`src/rtl/card_txn_responder.sv`:
```
// card_txn_responder: card-side payment responder facing the vending controller.
// Starts a session with a CARD_IN pulse, latches the first nonzero COST,
// approves or declines it after AUTH_LAT cycles, and deducts the balance
// only when the controller confirms the vend.
// Ports:
//   CLK, RESET          clock, synchronous active-high reset
//   LOAD_BAL, BAL_IN    balance load (IDLE only)
//   CARD_INSERT         card present level (rising edge starts a session)
//   COST                price from controller, 0 = nothing pending
//   VEND, FAILED_TRAN   controller outcome pulses
//   INVALID_SEL         controller rejected the selection
//   CARD_IN             session-start pulse
//   VALID_TRAN          approval pulse
//   DECLINED            insufficient-funds pulse
//   BALANCE, TXN_COUNT  card balance, completed purchase count (wraps)
//   BUSY                high whenever not IDLE
module card_txn_responder #(
  parameter int unsigned BAL_W      = 8,
  parameter int unsigned AUTH_LAT   = 2,
  parameter int unsigned SESSION_TO = 15,
  parameter int unsigned VEND_TO    = 4
) (
  input  logic             CLK,
  input  logic             RESET,
  input  logic             LOAD_BAL,
  input  logic [BAL_W-1:0] BAL_IN,
  input  logic             CARD_INSERT,
  input  logic [2:0]       COST,
  input  logic             VEND,
  input  logic             FAILED_TRAN,
  input  logic             INVALID_SEL,
  output logic             CARD_IN,
  output logic             VALID_TRAN,
  output logic             DECLINED,
  output logic [BAL_W-1:0] BALANCE,
  output logic [7:0]       TXN_COUNT,
  output logic             BUSY
);

  localparam int unsigned DECLINE_TO = VEND_TO + 4;
  localparam int unsigned MAX_A      = (SESSION_TO > DECLINE_TO) ? SESSION_TO : DECLINE_TO;
  localparam int unsigned TMR_MAX    = (MAX_A > AUTH_LAT) ? MAX_A : AUTH_LAT;
  localparam int unsigned TMR_W      = $clog2(TMR_MAX + 1);

  typedef enum logic [2:0] {
    S_IDLE,
    S_SESSION,
    S_AUTH,
    S_COMMIT,
    S_DECLINE
  } state_t;

  state_t             state_q, state_d;
  logic [TMR_W-1:0]   timer_q, timer_d;
  logic [2:0]         cost_q, cost_d;
  logic               card_q;
  logic [BAL_W-1:0]   bal_d;
  logic [7:0]         cnt_d;
  logic               card_in_d, valid_d, declined_d, busy_d;

  // State, datapath and registered outputs
  always_ff @(posedge CLK) begin
    if (RESET) begin
      state_q    <= S_IDLE;
      timer_q    <= '0;
      cost_q     <= '0;
      card_q     <= 1'b0;
      BALANCE    <= '0;
      TXN_COUNT  <= '0;
      CARD_IN    <= 1'b0;
      VALID_TRAN <= 1'b0;
      DECLINED   <= 1'b0;
      BUSY       <= 1'b0;
    end else begin
      state_q    <= state_d;
      timer_q    <= timer_d;
      cost_q     <= cost_d;
      card_q     <= CARD_INSERT;
      BALANCE    <= bal_d;
      TXN_COUNT  <= cnt_d;
      CARD_IN    <= card_in_d;
      VALID_TRAN <= valid_d;
      DECLINED   <= declined_d;
      BUSY       <= busy_d;
    end
  end

  // Next-state and next-output logic; every state timer restarts at 0 on entry
  always_comb begin
    state_d    = state_q;
    timer_d    = timer_q;
    cost_d     = cost_q;
    bal_d      = BALANCE;
    cnt_d      = TXN_COUNT;
    card_in_d  = 1'b0;
    valid_d    = 1'b0;
    declined_d = 1'b0;

    case (state_q)
      S_IDLE: begin
        if (LOAD_BAL) begin
          bal_d = BAL_IN;
        end else if (CARD_INSERT && !card_q) begin
          card_in_d = 1'b1;
          timer_d   = '0;
          state_d   = S_SESSION;
        end
      end

      S_SESSION: begin
        if (COST != 3'd0) begin
          cost_d  = COST;
          timer_d = '0;
          state_d = S_AUTH;
        end else if (INVALID_SEL) begin
          state_d = S_IDLE;
        end else if (timer_q == TMR_W'(SESSION_TO - 1)) begin
          state_d = S_IDLE;
        end else begin
          timer_d = timer_q + TMR_W'(1);
        end
      end

      // Decision lands on the last AUTH cycle so the pulse is visible AUTH_LAT+1 cycles after COST
      S_AUTH: begin
        if (timer_q == TMR_W'(AUTH_LAT - 1)) begin
          timer_d = '0;
          if (BALANCE >= BAL_W'(cost_q)) begin
            valid_d = 1'b1;
            state_d = S_COMMIT;
          end else begin
            declined_d = 1'b1;
            state_d    = S_DECLINE;
          end
        end else begin
          timer_d = timer_q + TMR_W'(1);
        end
      end

      // VEND takes priority over FAILED_TRAN; underflow is impossible after the AUTH compare
      S_COMMIT: begin
        if (VEND) begin
          bal_d   = BALANCE - BAL_W'(cost_q);
          cnt_d   = TXN_COUNT + 8'd1;
          state_d = S_IDLE;
        end else if (FAILED_TRAN) begin
          state_d = S_IDLE;
        end else if (timer_q == TMR_W'(VEND_TO - 1)) begin
          state_d = S_IDLE;
        end else begin
          timer_d = timer_q + TMR_W'(1);
        end
      end

      S_DECLINE: begin
        if (FAILED_TRAN) begin
          state_d = S_IDLE;
        end else if (timer_q == TMR_W'(DECLINE_TO - 1)) begin
          state_d = S_IDLE;
        end else begin
          timer_d = timer_q + TMR_W'(1);
        end
      end

      default: state_d = S_IDLE;
    endcase

    busy_d = (state_d != S_IDLE);
  end

endmodule

```
`config.mk`:
```
export PLATFORM = ihp-sg13g2
export DESIGN_NAME = card_txn_responder
export DESIGN_NICKNAME = d
export VERILOG_FILES = /design/src/rtl/card_txn_responder.sv
export SDC_FILE = /design/constraint.sdc
export NUM_CORES = 1
export LEC_CHECK = 0
export BUFFER_PORTS_ARGS = -buffer_cell sg13g2_buf_2
export CORE_MARGIN = 17
export CORE_UTILIZATION = 45
export DETAILED_ROUTE_END_ITERATION = 6
export GPL_TIMING_DRIVEN = 0
export PLACE_DENSITY = 0.64
export SETUP_SLACK_MARGIN = 0.3
export SLEW_MARGIN = 30
export SYNTH_ARGS = -nofsm -noshare
export SYNTH_HDL_FRONTEND = slang
export SYNTH_SLANG_ARGS = --single-unit
```
`constraint.sdc`:
```
create_clock -name CLK -period 1.71 [get_ports CLK]
set_input_delay 0.171 -clock CLK [delete_from_list [all_inputs] [get_ports CLK]]
set_output_delay 0.171 -clock CLK [all_outputs]
set_load 0.01 [all_outputs]
```
Word level (Yosys, flattened, before mapping) --
Cells that the tools add are included.
Word-level totals: output and inout port bits 20, flip-flop bits (word level) 31
Cells by class: reductions and logical operators 13, equality and inequality tests 19, $lt $le $gt $ge 1, muxes and demuxes 31, bitwise operators 3, add/subtract/negate cells 3
Operators by type and width (count):
- 4-bit 2-to-1 mux | 11
- 3-bit 2-to-1 mux | 12
- 4-bit case mux with 5 select lines | 1
- 2-bit inequality test, second input constant | 9
- 8-bit 2-to-1 mux | 2
- 8-bit case mux with 2 select lines | 1
- 3-bit case mux with 5 select lines | 1
- 10-bit AND reduction | 1
- 8-bit by 1-bit adder with 8-bit output, second input constant | 1
- 8-bit by 3-bit >= comparator with 1-bit output | 1
- 8-bit by 3-bit subtractor with 8-bit output | 1
- 3-bit by 2-bit equality test with 1-bit output, second input constant | 2
- 3-bit inequality test, second input constant | 2
- 3-bit nonzero test | 2
- 3-bit OR reduction | 2
- 5-bit nonzero test | 1
- 4-bit by 1-bit adder with 4-bit output, second input constant | 1
- 4-bit by 1-bit equality test with 1-bit output, second input constant | 1
- 4-bit by 2-bit equality test with 1-bit output, second input constant | 1
- 4-bit by 3-bit equality test with 1-bit output, second input constant | 1
- 4-bit equality test, second input constant | 1
- 2-bit AND reduction | 2
- 3-bit by 1-bit equality test with 1-bit output, second input constant | 1
- 3-bit equality test, second input constant | 1
- other kinds (7) | 11

Logic depth before layout (Yosys ltp) --
Gate-level depths: netlist (run 1).
depth after elaboration 6, gate-level depth with buffers 8, mapped depth without buffers 6

Worst setup path before layout (run 1) --
No wires, ideal clock.
path kind flip-flop to flip-flop, start register state_q[0], end register TXN_COUNT[7], cell stages (with the launch flop) 9, clock period less this slack 1.149 ns, required time 1.588 ns, slack 0.561 ns, path buffers 2, arrival 1.026 ns, cells stage by stage dfrbpq_1 buf_8 nand3b_1 buf_4 nor4_2 and2_2 nand4_1 xor2_1 nor2_1
On the way: word-level cells in the longest chain between the ends 2
RTL lines:
- from (decl) | RTL line 53 | state_t state_q, state_d;
- from (signal assigned) | RTL line 75 | state_q <= state_d;
- 3-bit by 2-bit equality test with 1-bit output | RTL line 99 | case (state_q)
- 2-bit AND reduction (no line)
- to (signal assigned) | RTL line 80 | TXN_COUNT <= cnt_d;
- to (decl) | RTL line 36 | output logic [7:0] TXN_COUNT,
Every way passes these cells. A chain may end at the register's enable or synchronous reset.

Final worst setup path (run 1) --
start register timer_q[1], end register timer_q[2]
On the way: word-level cells in the longest chain between the ends 5, elaborated cells on any way between the ends 19, classes of those cells 1 x add/sub; 7 x eq/ne; 10 x mux; 1 x reduce/logical
RTL lines:
- from (decl) | RTL line 54 | logic [TMR_W-1:0] timer_q, timer_d;
- from (signal assigned) | RTL line 76 | timer_q <= timer_d;
- 4-bit by 1-bit adder with 4-bit output
- 4-bit 2-to-1 mux (on tied branches) | RTL line 148, 117
- 4-bit 2-to-1 mux (on tied branches) | RTL line 146, 115
- 4-bit 2-to-1 mux (on tied branches) | RTL line 142, 111
- 4-bit case mux with 5 select lines | RTL line 99
Several ways; a longest one is shown, not always the timed one. The select of a mux whose other input is x is not followed.

==> impl_results.md, run 1 <==
* Core area at 7150 um^2
* Die area at 14500 um^2
* Compound-Gate Fraction of Synth Area at between 15 and 20%
* Die Width at roughly 120 um
* PwrDens at 363 nW/um^2
* Max-fanout violation count at 0
* Worst Reg-to-Reg Cells at 9
* Main combinational cell family by area after synthesis: simple AND/OR/NAND/NOR gates
* Slowest cell on crit path: dfrbpq_1
* Placed Area at between 3000 and 4000 um^2
* Top cells by count, synth: dfrbpq_1, nor2_1, o21ai_1, a21oi_1, nand2_1
* Vias at about 1.7k
* Tot Pwr at ~1500 uW
* Crit share post-route at around 77%
* Total gr overflow at 0
* CP peak stage delay at 0.17 ns
* Sequential share of the synthesized area at a little under half
* Maximum buffer depth of the clock tree at 2
* Number of remaining DRC errors at 0
* Final ANT Viol Nets at 0
* Worst setup EP type: register
* Grt Metal4 use at 0%
* Leakage at 0.196 uW
* Area leader, netlist: dfrbpq_1
* Max_slew headroom at a little under 90%
* Height of the die at 120 um
* Cell total after placement at 300
* Final Max Slew Viols at 0
* Starting Density at between 40% and 50%
* CTS Hold Buffers Added at 0
* Root Driver: buf_4
* Crit path kind: register to register
* Most used cell along the critical path: buf_2
* Gr busiest metal: Metal2
* CTS tree: built
* Most common cell in the netlist: dfrbpq_1
* Crit-path max FO at 8
* Setup WS pre-CTS at roughly 0.12 ns
* H-tree levels at 3
* Global routing usage on Metal2 at between 15 and 20%
* N_taps at 0
* # diodes at 0
* IO buf count at 37
* Simple-gate share of the synthesized area at 27.0%
* Hold/Removal Path Class: input pin to register
* Syn Std Cell Area at between 3000 and 4000 um^2
* DRT Pass-1 Iters at 4
* Tightest Pin Transition at 0.284 ns
* CTS sink cnt at 31
* Number of vias per cell at 5.51
* Setup Total Neg Slack at 0 ns
* Global-route wire length before repair at 10.6 mm
* Synth Instances at 222
* Routed length per instance at 21.0 um
* Prevailing post-synth register cell: dfrbpq_1
* Post-route cell area at about 4200 um^2
* Setup crit start kind: register
* Critical path, cell by cell: buf_2, buf_1, nand3_1, nor2_2, o21ai_1, nand4_1, buf_2, mux2_1, a21oi_1
* FMAX at 756 MHz
* Status: finished clean
* Fin. Hold Viols at 0
* Warning count from the yosys run at 1
* Total Routing Usage GR at 6.73%
* DR iter-0 viols at 81
* Crit path DAT at 1.42 ns
* #FFs+latches synth at 31
* Clk Latency, worst-skew pair at 0.23 ns
* Fillcell total at 424
* Initial antenna violation count at 0
* Unrepaired setup endpoints after global routing: false
* Post-synthesis xor/xnor area fraction at 4.32%
* Synth area leaders: dfrbpq_1, nor2_1, o21ai_1
* Netlist cell types at 31
* Layout net count at 332
* PnR worst setup slack at 0.387 ns
* Grt Metal3 use at 10.6%
* Max-cap violations at 0
* Total I/O pin count at 38
* Total Wirelength at 6.57 mm
* CP required at between 1.5 and 2 ns
* Final Setup Violations at 0
* Min cycle time layout at between 1 and 1.5 ns
* HPWL Detailed at 5.13 mm
* Mux share of post-synthesis cell area at 1.08%
* Maximum vdd drop at 3390 uV
* Final Skew at 0.00298 ns
* Share of layout cells above drive strength 1 at 21.1%
* Placer Congestion at slightly below 0.5
* Fin cells at 313
* Area Growth Syn to Fin at 24.8%
* Hold path depth at 2
* Share of the synthesized area in the top cell type at 45.2%
* Worst-path clk slew at 0.04 ns
* Vias in the first global route at 1751
* Mean Syn Cell Area at 15.1 um^2
* Total CTS buffers at 9
* Largest net degree at the start of global routing at 9
* Rows at 22
[worst max-delay path, delay by kind of cell, from the launching register on]
kind            cells  cell delay (ns)
simple gates        3             0.35
flops               1             0.17
compound gates      2             0.15
buf+inv             3             0.35
mux                 1             0.17
[per-stage QoR]
stage          hold WS (ns)  utilization [%]
3_3_place_gp          0.316             54.8
3_5_place_dp          0.317             55.9
2_1_floorplan         0.261                -
4_1_cts               0.101             58.3
6_report              0.110             58.7
5_1_grt              0.0901             58.7
[report_power, final]
group,switching (uW),internal (uW)
combinational,80.1,62.6
sequential,12.3,1010
clock,167,193
[layout by cell type (no fill, tap or decap), types with 4 or more instances in the layout]
| cell | Yosys | final |
|---|---|---|
| buf_2 | 3 | 42 |
| tiehi | 1 | 31 |
| dfrbpq_1 | 31 | 30 |
| nor2_1 | 29 | 27 |
| o21ai_1 | 20 | 20 |
| nand2_1 | 17 | 16 |
| a21oi_1 | 17 | 16 |
| buf_1 | 5 | 14 |
| buf_4 | 1 | 13 |
| inv_1 | 10 | 11 |
| nand3_1 | 9 | 9 |
| a22oi_1 | 9 | 9 |
| nand2b_1 | 8 | 8 |
| nor2b_1 | 7 | 7 |
| and2_1 | 7 | 7 |
| a21o_1 | 6 | 6 |
| xnor2_1 | 6 | 6 |
| nor3_1 | 4 | 4 |
| a221oi_1 | 4 | 4 |
| or3_1 | 4 | 4 |
| xor2_1 | 4 | 4 |
[worst paths after layout]
path,startpoint,endpoint,slack (ns)
worst min register to register,BALANCE[0]$_SDFFE_PP0P_,BALANCE[0]$_SDFFE_PP0P_,0.33
worst max register to register,timer_q[1]$_SDFFE_PP0P_,timer_q[2]$_SDFFE_PP0P_,0.39
worst max-delay path,timer_q[1]$_SDFFE_PP0P_,timer_q[2]$_SDFFE_PP0P_,0.39
worst min-delay path,CARD_INSERT,card_q$_SDFF_PP0_,0.11
[registers in the layout (all words and copies together), names as in the netlist]
signal / cells
VALID_TRAN: 1
state_q: 3
TXN_COUNT: 8
timer_q: 4
BUSY: 1
card_q: 1
cost_q: 3
BALANCE: 8
CARD_IN: 1
DECLINED: 1
[cell type report]
class,instances,area [um^2],area share (%)
Buffer,11,125,2.98
Clock buffer,9,131,3.11
Clock inverter,1,5.44,0.130
Inverter,10,54.4,1.30
Multi-Input combinational cell,169,1670,39.9
Sequential cell,31,1520,36.2
Tie cell,31,225,5.36
Timing Repair Buffer,51,463,11.0
[cell families after synthesis]
kind of cell	after synthesis
AND/OR/NAND/NOR	101
other	1
multiplexers	2
XOR/XNOR	10
AO/OA/AOI/OAI	56
flip-flops	31
buffers and inverters	21
[layer usage]
| layer | share of wire, % | wire, um | vias up |
|---|---|---|---|
| Metal2 | 56 | 3650 | 736 |
| Metal5 | 0 | 0 | - |
| Metal3 | 42 | 2770 | 39 |
| Metal4 | 2.3 | 149 | 0 |
| Metal1 | - | - | 949 |
[what timing repair did]
action | CTS | global route
resized for setup | 6 | 7
endpoints found under the setup margin | 12 | 13
hold endpoints to repair | 0 | 0
pin swaps | 3 | 3
gates cloned | 0 | 0
setup buffers | 2 | 1
Power figures use the tool's default switching activity.
==> run 2: changes to the inputs <==
Settings changed: PLACE_DENSITY 0.64 to 0.67.
Clock period 1.71 ns to 1.1 ns, I/O delays scaled along.
==> run 2 against run 1 <==
Effect of this change:
- the flow now finishes with violations (negative setup slack)
- via count up 13%
- clock power up 72%
- power up 64%
- non-clock buffer count up 39
- global-route usage up 0.76 points
- routed wire length up 17%
- die area unchanged
- worst setup slack worse by 0.55 ns
- first-iteration DRC count up 27%
- count of clock-buffer cells in the layout up 3
- sequential power up 56%
- combinational power up 100%
- critical path type unchanged
- largest cell class unchanged
- highest routed layer is now Metal5
==> impl_results.md, run 2 (same netlist as run 1, synthesis figures left out) <==
* Status: finished with violations
* Failing checks: negative setup slack
* Setup Total Neg Slack at -2.39 ns (-2.39 ns)
* FMAX at 790 MHz (+4.4%)
* CP required at 1.21 ns (-0.60 ns)
* N_taps at 0 (unchanged)
* Number of vias per cell at 5.48 (-0.58%)
* Number of remaining DRC errors at 0 (unchanged)
* Share of layout cells above drive strength 1 at 29.3% (+8.2 points)
* Final ANT Viol Nets at 0 (unchanged)
* Unrepaired setup endpoints after global routing: true
* Routed length per instance at 21.7 um (+3.3%)
* CTS sink cnt at 31 (unchanged)
* DR iter-0 viols at 103 (+27%)
* Max-cap violations at 0 (unchanged)
* Initial antenna violation count at 0 (unchanged)
* Die Width at 120 um (unchanged)
* Worst Hold Slack at 0.0632 ns (-0.0470 ns)
* Util after Layout at 67.3% (+8.5 points)
* Crit-path max FO at 8 (unchanged)
* Final Skew at 0.00901 ns (+0.00603 ns)
* Fin cells at 355 (+13%)
* Fin. Hold Viols at 0 (unchanged)
* Area Growth Syn to Fin at 43.0%
* Layout net count at 371 (+12%)
* Final Max Slew Viols at 0 (unchanged)
* Global-route wire length before repair at 11.8 mm (+11%)
* Total I/O pin count at 38 (unchanged)
* Most common cell after layout, fill and taps aside: buf_2
* DRT Pass-1 Iters at 4 (unchanged)
* Vias in the first global route at 1908 (+9.0%)
* Cell total after placement at 300 (unchanged)
* HPWL Detailed at 5.22 mm (+1.8%)
* Total CTS buffers at 9 (unchanged)
* Clk Latency, worst-skew pair at 0.23 ns (about the same)
* Root Driver: buf_4
* Max-fanout violation count at 0 (unchanged)
* Crit share post-route at 115% (+38 points)
* Most frequent cells in the layout: buf_2, buf_1, tiehi
* Tightest Pin Transition at 0.238 ns (-0.0458 ns)
* Critical path, cell by cell: buf_8, buf_4, nor3_2, buf_1, buf_1, buf_1, buf_1, buf_1, buf_1, buf_1, a22oi_1, nor2_1
* Rows at 22 (unchanged)
* Vias at 1944 (+13%)
* Total Wirelength at 7.70 mm (+17%)
* Worst path bufs/invs at 9 (+6)
* CTS tree: built
* PnR worst setup slack at -0.166 ns (-0.554 ns)
* CP peak stage delay at 0.19 ns (+0.02 ns)
* # diodes at 0 (unchanged)
* Total Routing Usage GR at 7.49% (+0.76 points)
* Max_slew headroom at 90.5% (+1.8 points)
* Worst setup EP type: register
* Crit path DAT at 1.37 ns (-0.05 ns)
* Worst-path clk slew at 0.04 ns (about the same)
* CTS Hold Buffers Added at 0 (unchanged)
* Final Setup Violations at 25 (+25)
* Core area at 7150 um^2 (unchanged)
* PwrDens at 518 nW/um^2 (+43%)
* Top Registers: BALANCE: 8 flops, TXN_COUNT: 8 flops, timer_q: 4 flops
* Die area at 14500 um^2 (unchanged)
* Leakage at 0.171 uW (-13%)
* Starting Density at 47.1% (unchanged)
* H-tree levels at 3 (unchanged)
* Height of the die at 120 um (unchanged)
* Largest net degree at the start of global routing at 9 (unchanged)
* Crit path kind: register to register
* Slowest cell on crit path: dfrbpq_1
* Worst path top cell family by delay: buffers and inverters
* Setup crit start kind: register
* Maximum buffer depth of the clock tree at 2 (unchanged)
* Hold/Removal Path Class: input pin to register
* Most used cell along the critical path: buf_1
* Placer Congestion at 0.471 (-3.2%)
* IO buf count at 37 (unchanged)
* Total gr overflow at 0 (unchanged)
* Maximum vdd drop at 6480 uV (+91%)
* Min cycle time layout at 1.27 ns (-0.0562 ns)
[run 2: changes by cell type in the layout (fill, tap and decap cells not counted), sizes merged]
cell | previous run | this run
buf | 71 | 113
[run 2: final cells by class]
type,count,area [um^2]
Fill cell,383,2340
Inverter,10,54.4
Clock buffer,12,152
Clock inverter,1,5.44
Timing Repair Buffer,90,905
Sequential cell,31,1530
Buffer,11,171
Tie cell,31,225
Multi-Input combinational cell,169,1760
[run 2: what timing repair did]
action | 4_1_cts | 5_1_grt
resized for setup | 32 | 20
setup endpoints to repair | 30 | 30
pin swaps | 21 | 23
setup buffers | 35 | 7
[run 2: per-layer routing]
layer	vias to the layer above	track usage, %	wire, um
Metal1	1030	-	-
Metal5	-	0	18
Metal2	829	19.2	3900
Metal3	83	11.4	3130
Metal4	2	0.362	656
[run 2: per-stage QoR]
step,instance area [um^2],power (uW),worst slack (ns)
global route,4810,2590,-0.241
floorplan,3660,1740,0.0179
finish,4810,2490,-0.166
detailed placement,4080,1830,-0.341
CTS,4620,2470,-0.163
global placement,4000,1820,-0.100
[run 2: final timing paths]
kind                             startpoint                   endpoint  slack [ns]  cells past startpoint
setup reg to reg      state_q[1]$_SDFF_PP0_     cost_q[2]$_SDFFE_PP0P_       -0.17                     12
setup / recovery      state_q[1]$_SDFF_PP0_     cost_q[2]$_SDFFE_PP0P_       -0.17                     12
hold / removal                  CARD_INSERT          card_q$_SDFF_PP0_        0.06                      2
hold reg to reg   TXN_COUNT[7]$_SDFFE_PP0P_  TXN_COUNT[7]$_SDFFE_PP0P_        0.33                      2
[run 2: where the power goes]
group          total, uW  internal (uW)  switching, uW
clock                620            332            288
combinational        286            138            148
sequential          1590           1570           18.8
==> run 3: changes to the inputs <==
Settings changed: TNS_END_PERCENT set to 10.
==> run 3 against run 2 <==
Effect of this change:
- the flow still finishes with violations (negative setup slack)
- sequential share of layout area increased by 2.1 points
- routed wire length down 12%
- first-iteration DRC count down 43%
- critical endpoint is now TXN_COUNT[5]$_SDFFE_PP0P_
- power shrank 0.58%
- sequential power barely moved
- maximum frequency decreased by 7.3%
- count of clock-buffer cells in the layout up 3
==> impl_results.md, run 3 (same netlist as run 1, synthesis figures left out) <==
* Initial antenna violation count at 0 (unchanged)
* PnR worst setup slack at -0.267 ns (-0.100 ns)
* Clk Latency, worst-skew pair at 0.22 ns (about the same)
* Number of vias per cell at 5.33 (-2.7%)
* Unrepaired setup endpoints after global routing: true
* Rows at 22 (unchanged)
* Grt Metal4 use at 0% (-0.36 points)
* Crit path from: state_q[0]$_SDFF_PP0_
* Status: finished with violations
* Final Max Slew Viols at 0 (unchanged)
* R2r setup slk at -0.27 ns (-0.10 ns)
* Final Setup Violations at 21 (-16%)
* Placer Congestion at 0.507 (+7.6%)
* Number of remaining DRC errors at 0 (unchanged)
* Setup crit end: TXN_COUNT[5]$_SDFFE_PP0P_
* Min cycle time layout at 1.37 ns (+0.100 ns)
* Vias at 1759 (-9.5%)
* Total CTS buffers at 9 (unchanged)
* Worst r2r src: state_q[0]$_SDFF_PP0_
* Area Growth Syn to Fin at 33.3%
* HPWL Detailed at 5.05 mm (-3.3%)
* Core area at 7150 um^2 (unchanged)
* Gr busiest metal: Metal2
* Grt Metal3 use at 10.9% (-0.53 points)
* Layout net count at 343 (-7.5%)
* N_taps at 0 (unchanged)
* Max-cap violations at 0 (unchanged)
* Setup crit start kind: register
* Top Registers: BALANCE: 8 flops, TXN_COUNT: 8 flops, timer_q: 4 flops
* Crit share post-route at 124% (+9.1 points)
* Worst Reg-to-Reg Cells at 12 (unchanged)
* Global routing usage on Metal2 at 17.7% (-1.5 points)
* Leakage at 0.186 uW (+8.9%)
* Failing checks: negative setup slack
* Die Width at 120 um (unchanged)
* Most frequent cells in the layout: buf_2, tiehi, dfrbpq_1
* Crit path kind: register to register
* Maximum vdd drop at 6010 uV (-7.2%)
* H-tree levels at 3 (unchanged)
* Final Skew at 0.00572 ns (-0.00329 ns)
* # diodes at 0 (unchanged)
* Final ANT Viol Nets at 0 (unchanged)
* Die area at 14500 um^2 (unchanged)
* Max-fanout violation count at 0 (unchanged)
* Root Driver: buf_4
* Starting Density at 47.1% (unchanged)
* Vias in the first global route at 1802 (-5.6%)
* CP required at 1.20 ns (about the same)
* Global-route wire length before repair at 10.9 mm (-7.5%)
* CTS sink cnt at 31 (unchanged)
* Share of layout cells above drive strength 1 at 23.6% (-5.7 points)
* Total Routing Usage GR at 6.93% (-0.56 points)
* Height of the die at 120 um (unchanged)
* Crit-path max FO at 4 (-4)
* CTS Hold Buffers Added at 0 (unchanged)
* DR iter-0 viols at 59 (-43%)
* Fin. Hold Viols at 0 (unchanged)
* Worst-path clk slew at 0.04 ns (about the same)
* Most common cell after layout, fill and taps aside: buf_2
* Util after Layout at 62.7% (-4.5 points)
* Crit path DAT at 1.47 ns (+0.10 ns)
* Total I/O pin count at 38 (unchanged)
* Worst setup EP type: register
* CTS tree: built
* Max_slew headroom at 87.1% (-3.4 points)
* IO buf count at 37 (unchanged)
* R2r endpoint: TXN_COUNT[5]$_SDFFE_PP0P_
* Largest net degree at the start of global routing at 9 (unchanged)
* Total gr overflow at 0 (unchanged)
* Maximum buffer depth of the clock tree at 2 (unchanged)
* Tightest Pin Transition at 0.323 ns (+0.0842 ns)
* Tot Pwr at 2480 uW (-0.58%)
* Routed length per instance at 20.4 um (-5.8%)
* DRT Pass-1 Iters at 4 (unchanged)
* Hold/Removal Path Class: input pin to register
* PwrDens at 553 nW/um^2 (+6.6%)
* Total Wirelength at 6.74 mm (-12%)
* FMAX at 732 MHz (-7.3%)
-- run 3: metrics by stage --
stage | hold WS [ns] | TNS, ns | cells | instance area [um^2] | worst slack, ns
after floorplan | 0.200 | 0 | 252 | 3580 | 0.0179
final | 0.0579 | -3.17 | 330 | 4480 | -0.267
after CTS | 0.0441 | -2.81 | 324 | 4430 | -0.282
after global routing | 0.0326 | -5.38 | 330 | 4480 | -0.369
after global placement | 0.281 | -1.56 | 289 | 3920 | -0.189
after detailed placement | 0.281 | -6.46 | 300 | 4000 | -0.451
-- run 3: worst max-delay path, stage by stage, from the launching register on --
cell,delay (ns)
dfrbpq_2,0.20
buf_8,0.07
buf_16,0.06
nand3b_1,0.09
buf_4,0.11
buf_16,0.07
nor4_2,0.12
and2_2,0.15
buf_1,0.09
buf_1,0.09
nand2_2,0.05
xor2_1,0.10
nor2_1,0.05
-- run 3: layer usage --
metal / wire length, um / part of all wire (%) / up-vias
Metal3: 2840 / 42 / 36
Metal1: - / - / 973
Metal2: 3670 / 55 / 750
Metal5: 0 / 0 / -
Metal4: 218 / 3.2 / 0
-- run 3: how the worst min path moves through the flow --
stage,cells past startpoint,slack [ns],start,end
floorplan,1,0.20,CARD_INSERT,card_q$_SDFF_PP0_
CTS,2,0.04,CARD_INSERT,card_q$_SDFF_PP0_
global route,2,0.03,CARD_INSERT,card_q$_SDFF_PP0_
global placement,2,0.28,CARD_INSERT,card_q$_SDFF_PP0_
detailed placement,2,0.28,CARD_INSERT,card_q$_SDFF_PP0_
finish,2,0.06,CARD_INSERT,card_q$_SDFF_PP0_
-- run 3: power breakdown --
group	switching, uW	internal (uW)
registers	18.7	1560
logic	130	118
clock network	283	363
total	432	2040
-- run 3: final cells by class --
type | count | area [um^2]
clock inverter | 1 | 5.44
buffer | 11 | 132
fill | 407 | 2660
clock buffer | 15 | 174
tie | 31 | 225
sequential | 31 | 1520
timing repair buffer | 62 | 675
inverter | 10 | 54.4
multi-input combinational | 169 | 1690
-- run 3: what timing repair did --
item / in CTS / in global routing
gates cloned: 0 / 0
setup buffers: 8 / 6
pin swaps: 13 / 8
resized for setup: 31 / 3
endpoints found under the setup margin: 31 / 30
